==> src/rtl/glitch_filter_pkg.sv <==
// Shared constants and helpers for the glitch_filter_multi block.
package glitch_filter_pkg;

  localparam int unsigned GF_DEF_FILTER_CYCLES = 5;
  localparam int unsigned GF_DEF_SYNC_STAGES   = 2;

  // Ceiling log2; gf_clog2(0) and gf_clog2(1) both return 0.
  function automatic int unsigned gf_clog2(input int unsigned v);
    int unsigned r;
    r = 0;
    for (int i = 0; i < 32; i++) begin
      if (v > (32'd1 << i)) r = 32'(i + 1);
    end
    return r;
  endfunction

  // Counter width able to hold 0..n-1, never narrower than one bit.
  function automatic int unsigned gf_cnt_width(input int unsigned n);
    int unsigned w;
    w = gf_clog2(n + 1);
    return (w < 1) ? 1 : w;
  endfunction

endpackage

==> src/rtl/glitch_filter_chan.sv <==
// One glitch filter channel: synchroniser, consecutive-sample counter,
// registered filtered level and one-cycle rise/fall pulses.
module glitch_filter_chan
  import glitch_filter_pkg::*;
#(
  parameter int unsigned FILTER_CYCLES = GF_DEF_FILTER_CYCLES,
  parameter int unsigned SYNC_STAGES   = GF_DEF_SYNC_STAGES,
  parameter logic        RESET_BIT     = 1'b0
) (
  input  logic clk,
  input  logic rst_n,
  input  logic in,
  output logic out,
  output logic rise,
  output logic fall
);

  localparam int unsigned   CW       = gf_cnt_width(FILTER_CYCLES);
  localparam logic [CW-1:0] CNT_LAST = CW'(FILTER_CYCLES - 1);

  logic [SYNC_STAGES-1:0] sync_q;
  logic [CW-1:0]          cnt_q, cnt_d;
  logic                   out_d, rise_d, fall_d;
  logic                   s;

  assign s = sync_q[SYNC_STAGES-1];

  // Plain flop chain, no logic between stages.
  always_ff @(posedge clk or negedge rst_n) begin
    if (!rst_n) sync_q <= {SYNC_STAGES{RESET_BIT}};
    else        sync_q <= {sync_q[SYNC_STAGES-2:0], in};
  end

  // Any sample agreeing with out restarts the count.
  always_comb begin
    cnt_d  = cnt_q;
    out_d  = out;
    rise_d = 1'b0;
    fall_d = 1'b0;
    if (s == out) begin
      cnt_d = '0;
    end else if (cnt_q == CNT_LAST) begin
      cnt_d  = '0;
      out_d  = s;
      rise_d = s;
      fall_d = ~s;
    end else begin
      cnt_d = cnt_q + CW'(1);
    end
  end

  always_ff @(posedge clk or negedge rst_n) begin
    if (!rst_n) begin
      cnt_q <= '0;
      out   <= RESET_BIT;
      rise  <= 1'b0;
      fall  <= 1'b0;
    end else begin
      cnt_q <= cnt_d;
      out   <= out_d;
      rise  <= rise_d;
      fall  <= fall_d;
    end
  end

endmodule

==> src/rtl/glitch_filter_multi.sv <==
// Multi-channel glitch filter / debouncer. Define GLITCH_FILTER_IRQ_EN to
// add sticky per-channel event flags (write-1-to-clear) and an irq output.
module glitch_filter_multi
  import glitch_filter_pkg::*;
#(
  parameter int unsigned          CHANNELS      = 4,
  parameter int unsigned          FILTER_CYCLES = GF_DEF_FILTER_CYCLES,
  parameter int unsigned          SYNC_STAGES   = GF_DEF_SYNC_STAGES,
  parameter logic [CHANNELS-1:0]  RESET_VAL     = '0
) (
  input  logic                clk,
  input  logic                rst_n,
  input  logic [CHANNELS-1:0] in,
`ifdef GLITCH_FILTER_IRQ_EN
  input  logic [CHANNELS-1:0] evt_clr,
  output logic [CHANNELS-1:0] evt,
  output logic                irq,
`endif
  output logic [CHANNELS-1:0] out,
  output logic [CHANNELS-1:0] rise,
  output logic [CHANNELS-1:0] fall
);

  for (genvar i = 0; i < CHANNELS; i++) begin : g_chan
    glitch_filter_chan #(
      .FILTER_CYCLES (FILTER_CYCLES),
      .SYNC_STAGES   (SYNC_STAGES),
      .RESET_BIT     (RESET_VAL[i])
    ) u_chan (
      .clk   (clk),
      .rst_n (rst_n),
      .in    (in[i]),
      .out   (out[i]),
      .rise  (rise[i]),
      .fall  (fall[i])
    );
  end

`ifdef GLITCH_FILTER_IRQ_EN
  logic [CHANNELS-1:0] evt_d;

  // Set has priority over a simultaneous clear.
  always_comb begin
    evt_d = (evt & ~evt_clr) | rise | fall;
  end

  always_ff @(posedge clk or negedge rst_n) begin
    if (!rst_n) evt <= '0;
    else        evt <= evt_d;
  end

  assign irq = |evt;
`endif

endmodule

==> config.mk <==
export PLATFORM = asap7
export DESIGN_NAME = glitch_filter_multi
export DESIGN_NICKNAME = d
export VERILOG_FILES = /design/src/rtl/glitch_filter_pkg.sv /design/src/rtl/glitch_filter_chan.sv /design/src/rtl/glitch_filter_multi.sv
export SDC_FILE = /design/constraint.sdc
export NUM_CORES = 1
export LEC_CHECK = 0
export ABC_AREA = 1
export BUFFER_PORTS_ARGS = -buffer_cell BUFx2_ASAP7_75t_R
export CAP_MARGIN = 10
export CORE_MARGIN = 0.5
export CORE_UTILIZATION = 58
export CORNER = WC
export DETAILED_ROUTE_END_ITERATION = 8
export GPL_TIMING_DRIVEN = 1
export PLACE_DENSITY = 0.8
export SYNTH_ARGS = -nofsm -noshare
export SYNTH_HDL_FRONTEND = slang
export SYNTH_SLANG_ARGS = --single-unit
==> constraint.sdc <==
# times in ps, capacitances in fF
create_clock -name clk -period 300 [get_ports clk]
set_input_delay 0 -clock clk [delete_from_list [all_inputs] [get_ports clk]]
set_output_delay 0 -clock clk [all_outputs]
set_load 1 [all_outputs]
==> qor.csv, run 1 <==
stage;metric;value;unit
status;status;finished, final reports clean;
global_routing;pin count of the biggest net entering global routing;33;
finish;Final Core Density;0.7259;
timing;final hold slack;0.2929;ps
synth;adder-cell share of the synthesized area;0;
route;Routed WL;294;µm
route;Iter 0 DRT Violations;14;
floorplanning;initial core utilization;0.5883;
route;TritonRoute pass-1 iters;2;
timing;Fmax achieved;3.722;GHz
route;DRC;0;
power_and_ir_drop;Peak VDD IR;4.660;mV
hold_path;worst hold path class;in2async;
critical_path;max incr delay on CP;117;ps
clock_tree;CTS Buf Count;5;
run;Max-cap violations;0;
timing;Tightest Pin Transition;205.7;ps
critical_path;Worst setup EP type;output port;
critical_path;Critical Path, Cell by Cell;INVx2 > BUFx2;
clock_tree;latest clock arrival within the worst-skew pair;75;ps
floorplanning;Ports;18;
critical_path;crit path buf inv count;2;
power_and_ir_drop;Leak Pwr;243.2;nW
global_routing;Total GRT Usage;0.08462;
power_and_ir_drop;PwrDens;12200;nW/µm²
route;Antenna Nets Post-Route;0;
finish;most frequent cells in the layout;45 x BUFx2, 32 x DFFASRHQNx1, 32 x TIEHIx1;
timing;clk_skew;7.511;ps
timing;setup violators final;0;
route;WL/cell;1.148;µm
synth;largest family of logic cells by synthesized area;simple AND/OR/NAND/NOR gates;
timing;Fin. Hold Viols;0;
finish;ant diodes;0;
clock_tree;htree depth;2;
global_routing;first-pass GRT wire length;517;µm
timing;RSZ-0062 raised after global routing;no;
clock_tree;# Post-CTS Setup Buffers;0;
global_routing;aggregate global routing overflow;0;
timing;setup TNS;0;ps
timing;period utilisation layout;0.8955;
clock_tree;CTS tree;built;
floorplanning;die width;7.254;µm
critical_path;Worst EP arrival;269;ps
finish;filler cell count;198;
route;Vias/cell;4.887;
synth;sequential area share after synthesis;0.5347;
finish;share of layout cells above drive strength 1;0.3381;
placed_design;gpl congestion;0.4901;
timing;Max-slew headroom;0.3571;
finish;area delta synth->final;23.40;%
clock_tree;root buf cell;BUFx2;
critical_path;FF-to-FF Start;g_chan[1].u_chan.cnt_q[0]$_DFF_PN0_;
critical_path;cell family with most CP delay;flip-flops;
critical_path;kind of critical path;reg2out;
route;Vias;1251;
critical_path;Critical Path Start Type;register;
floorplanning;Die H;7.254;µm
floorplanning;core area;38.56;µm²
critical_path;CP max-delay cell;DFFASRHQNx1;
clock_tree;clk buf depth;2;
synth;Synth Cell Area;22.69;µm²
critical_path;WP data required;300;ps
clock_tree;clk sinks;32;
critical_path;Worst Setup SP;g_chan[3].u_chan.out$_DFFE_PN0P_;
finish;Layout Nets;216;
finish;leading cell type in the layout, fill and taps excluded;BUFx2;
clock_tree;Clock transition at path regs;44;ps
global_routing;vias in the first global route;1258;
synth;xor/xnor share of the synthesized area;0.03085;
synth;Compound-Gate Fraction of Synth Area;0.09769;
synth;register bit total from synthesis;32;
synth;Mean Syn Cell Area;0.1565;µm²
synth;Synth cell types;14;
synth;Yosys warning count;1;
critical_path;peak fanout along the critical path;4;
synth;area share of and/or/nand/nor cells after synthesis;0.2262;
floorplanning;DIE AREA;52.62;µm²
floorplanning;# rows;23;
placed_design;post-DP HPWL;219.3;µm
placed_design;I/O Buffers;17;
timing;crit path time final;268.6;ps
synth;cells after synthesis;145;
timing;Slew Limit Fails;0;
synthesized netlist by cell type:
library cell  number  area share
XOR2x1             4       0.031
AOI21x1            4       0.021
BUFx2             12       0.039
TIEHIx1            1      0.0019
NAND2x1           20       0.077
AO21x1             4       0.015
NOR3x1             4       0.028
NAND3x1            4       0.028
INVx1             19       0.037
DFFASRHQNx1       32        0.53
NOR2x1             4       0.015
INVx2             13       0.033
OAI21x1           12       0.062
NOR2x2            12       0.077
metrics by stage:
stage,power (mW),instance area [µm²],worst slack (ps),instances
after detailed placement,0.2843,26.04,38.43,231
after global routing,0.3555,27.99,18.89,256
after floorplan,0.2676,24.04,50.32,176
final,0.3416,27.99,31.36,256
after global placement,0.2782,26.04,45.02,231
after CTS,0.3431,27.99,29.61,256
registers in the layout (all words and copies together), names as in the netlist:
register and cells:
g_chan.u_chan.fall 4, g_chan.u_chan.cnt_q 12, g_chan.u_chan.rise 4, g_chan.u_chan.out 4
g_chan.u_chan.sync_q 8
kinds of logic after synthesis:
kind of cell,count (synthesis)
AND/OR/NAND/NOR,44
buffers and inverters,44
flip-flops,32
AO/OA/AOI/OAI,20
XOR/XNOR,4
other,1
power breakdown:
group | total [mW] | leakage (nW) | switching [mW] | internal [mW]
Clock | 0.0571 | 9.90 | 0.0305 | 0.0267
Combinational | 0.144 | 165 | 0.0900 | 0.0539
Sequential | 0.140 | 68.2 | 0.0322 | 0.108
final cells by class:
class | count | area, µm² | area share
clock buffers | 7 | 0.6415 | 0.02292
inverters | 32 | 1.589 | 0.05677
multi-input cells | 68 | 8.048 | 0.2875
flip-flops and latches | 32 | 12.13 | 0.4333
well taps | 46 | 1.341 | 0.04792
tie cells | 32 | 1.400 | 0.05000
repair buffers | 39 | 2.843 | 0.1016
tightest hold or removal path, delay by kind of cell:
family | cells | cell delay [ps]
buffers and inverters | 3 | 136
layer usage:
metal,part of all wire,routed length (µm),track usage
M4,0.071,21,0.02712
M6,0,0,0
M7,0,0,0
M3,0.58,170,0.1911
M5,0.034,10,0.04534
M2,0.32,93,0.1501
repair_timing:
item,4_1_cts,5_1_grt
endpoints found under the setup margin,0,0
endpoints found under the hold margin,36,0
hold buffers,18,0
resized for setup,0,0
worst paths after layout:
check	to	slack, ps	cells past startpoint
setup / recovery	out[3]	31	2
hold / removal	g_chan[0].u_chan.fall$_DFF_PN0_	0.3	3
setup reg to reg	g_chan[1].u_chan.cnt_q[2]$_DFF_PN0_	36	3
hold reg to reg	g_chan[0].u_chan.sync_q[1]$_DFF_PN0_	60	1
max in group asynchronous	g_chan[2].u_chan.sync_q[0]$_DFF_PN0_	245	3
min in group clk	g_chan[1].u_chan.sync_q[0]$_DFF_PN0_	26	5
No activity file was read; power rests on OpenSTA's default activity.
==> run 2: changes to the inputs <==
--- a/config.mk
+++ b/config.mk
@@ -6,13 +6,13 @@
 export NUM_CORES = 1
 export LEC_CHECK = 0
 export ABC_AREA = 1
-export BUFFER_PORTS_ARGS = -buffer_cell BUFx2_ASAP7_75t_R
 export CAP_MARGIN = 10
 export CORE_MARGIN = 0.5
-export CORE_UTILIZATION = 58
+export CORE_UTILIZATION = 62
 export CORNER = WC
 export DETAILED_ROUTE_END_ITERATION = 8
-export GPL_TIMING_DRIVEN = 1
+export DONT_BUFFER_PORTS = 1
+export GPL_TIMING_DRIVEN = 0
 export PLACE_DENSITY = 0.8
 export SYNTH_ARGS = -nofsm -noshare
 export SYNTH_HDL_FRONTEND = slang
==> run 2 against run 1 <==
Effect of this change:
- power shrank 0.79%
- register-to-register slack lost 4 ps
- critical endpoint is now g_chan[3].u_chan.cnt_q[2]$_DFF_PN0_
- design area shrank 1.1%
- highest routed layer unchanged
- clock power is essentially flat
- sequential cell count is the same
- critical path type is now reg2reg
==> qor.csv, run 2 (synthesized netlist as in run 1, its figures left out) <==
stage;metric;value;unit;change
run;Max-cap violations;0;;unchanged
critical_path;Critical Path Start Type;register;;
timing;final hold slack;2.510;ps;+2.218 ps
global_routing;first-pass GRT wire length;490;µm;-5.2%
clock_tree;clk buf depth;2;;unchanged
floorplanning;die width;7.049;µm;-2.8%
power_and_ir_drop;PwrDens;12240;nW/µm²;+0.30%
global_routing;Total GRT Usage;0.08014;;-0.004477
clock_tree;root buf cell;BUFx2;;
finish;ant diodes;0;;unchanged
finish;max FFs per register;12;;unchanged
clock_tree;htree depth;2;;unchanged
critical_path;WP data required;346;ps;+46 ps
route;DRC;0;;unchanged
timing;Fmax achieved;3.739;GHz;+0.44%
power_and_ir_drop;Leak Pwr;239.4;nW;-1.6%
timing;setup violators final;0;;unchanged
route;Iter 0 DRT Violations;37;;+23
critical_path;Worst setup EP type;register;;
placed_design;Placed Instance Area;25.33;µm²;-2.7%
route;Antenna Nets Post-Route;0;;unchanged
finish;register with the most flip-flops;g_chan.u_chan.cnt_q;;
finish;most frequent cells in the layout;42 x BUFx2, 32 x DFFASRHQNx1, 32 x TIEHIx1;;
floorplanning;initial core utilization;0.6372;;+0.04891
floorplanning;DIE AREA;49.69;µm²;-5.6%
timing;clk_skew;6.326;ps;-1.185 ps
timing;Setup WS post-layout;32.54;ps;+1.181 ps
critical_path;peak fanout along the critical path;5;;+1
timing;Slew Limit Fails;0;;unchanged
critical_path;Worst EP arrival;314;ps;+45 ps
finish;post-layout instance area;27.69;µm²;-1.1%
finish;Largest regs;g_chan.u_chan.cnt_q (12), g_chan.u_chan.sync_q (8);;
global_routing;vias in the first global route;1251;;-0.56%
clock_tree;CTS Buf Count;5;;unchanged
clock_tree;Clock transition at path regs;42;ps;-2 ps
timing;setup TNS;0;ps;unchanged
route;Vias/cell;4.916;;+0.61%
timing;period utilisation layout;0.8915;;-0.003937
critical_path;worst r2r path cells;3;;unchanged
power_and_ir_drop;Peak VDD IR;3.532;mV;-24%
clock_tree;latest clock arrival within the worst-skew pair;74;ps;-2 ps
timing;Fin. Hold Viols;0;;unchanged
finish;final std cells w/o fill;251;;-2.0%
placed_design;I/O Buffers;0;;-17
finish;leading cell type in the layout, fill and taps excluded;BUFx2;;
floorplanning;Ports;18;;unchanged
floorplanning;Die H;7.049;µm;-2.8%
placed_design;post-DP HPWL;193.8;µm;-12%
floorplanning;# rows;22;;-4.3%
status;status;finished, final reports clean;;
route;TritonRoute pass-1 iters;2;;unchanged
placed_design;gpl congestion;0.4792;;-2.2%
finish;share of layout cells above drive strength 1;0.3285;;-0.009593
clock_tree;clk sinks;32;;unchanged
route;Routed WL;270;µm;-8.2%
hold_path;worst hold path class;in2async;;
timing;Max-slew headroom;0.3505;;-0.006648
global_routing;aggregate global routing overflow;0;;unchanged
critical_path;Worst Setup SP;g_chan[3].u_chan.cnt_q[1]$_DFF_PN0_;;
global_routing;pin count of the biggest net entering global routing;33;;unchanged
finish;Layout Nets;212;;-1.9%
timing;crit path time final;267.5;ps;-1.181 ps
clock_tree;CTS tree;built;;
critical_path;kind of critical path;reg2reg;;
route;WL/cell;1.076;µm;-6.3%
placed_design;dpl ws;37.58;ps;-0.8551 ps
floorplanning;core area;35.60;µm²;-7.7%
placed_design;placed cells;220;;-4.8%
timing;RSZ-0062 raised after global routing;no;;
timing;Tightest Pin Transition;207.8;ps;+2.128 ps
finish;area delta synth->final;22.05;%;
critical_path;FF-to-FF Start;g_chan[3].u_chan.cnt_q[1]$_DFF_PN0_;;
route;Vias;1234;;-1.4%
==> run 2: report_power, final <==
group	total, mW	internal (mW)	switching, mW
registers	0.141	0.108	0.0327
logic	0.141	0.0534	0.0876
clock network	0.0568	0.0270	0.0298
==> run 2: stage by stage <==
stage            util  total power, mW
6_report       0.7776           0.3389
2_1_floorplan       -           0.2676
3_3_place_gp   0.7113           0.2758
5_1_grt        0.7776           0.3537
4_1_cts        0.7776           0.3409
3_5_place_dp   0.7113           0.2790
==> run 2: worst paths after layout <==
path,to,slack [ps]
worst max-delay path,g_chan[3].u_chan.cnt_q[2]$_DFF_PN0_,33
worst min-delay path,g_chan[0].u_chan.fall$_DFF_PN0_,3
worst max register to register,g_chan[3].u_chan.cnt_q[2]$_DFF_PN0_,33
worst min register to register,g_chan[0].u_chan.sync_q[1]$_DFF_PN0_,63
max in group asynchronous,g_chan[1].u_chan.sync_q[0]$_DFF_PN0_,244
min in group clk,g_chan[3].u_chan.sync_q[0]$_DFF_PN0_,26
==> run 2: layout make-up <==
cell class | count | area (µm²)
well taps | 44 | 1.283
fillers | 157 | 7.917
repair buffers | 23 | 1.677
multi-input cells | 68 | 8.048
inverters | 32 | 1.589
clock buffers | 8 | 0.6853
tie cells | 32 | 1.400
flip-flops and latches | 32 | 12.13
plain buffers | 12 | 0.8748
==> run 2: routing by layer <==
| layer | routed length, µm | global-route usage | vias to the layer above |
|---|---|---|---|
| M1 | - | - | 501 |
| M2 | 89 | 0.1453 | 676 |
| M3 | 155 | 0.1809 | 45 |
| M4 | 18 | 0.03378 | 12 |
| M5 | 7 | 0.03142 | 0 |
| M6 | 0 | 0 | 0 |
| M7 | 0 | 0 | - |
==> run 2: timing repair <==
| action | CTS | global route |
|---|---|---|
| endpoints found under the hold margin | 36 | 0 |
| setup buffers | 0 | 0 |
| hold buffers | 23 | 0 |
| resized for setup | 0 | 0 |
==> run 2: critical path: stages, from the launching register on <==
cell         delay, ps
DFFASRHQNx1        128
NAND2x1             58
AOI21x1             34
NOR2x2              19
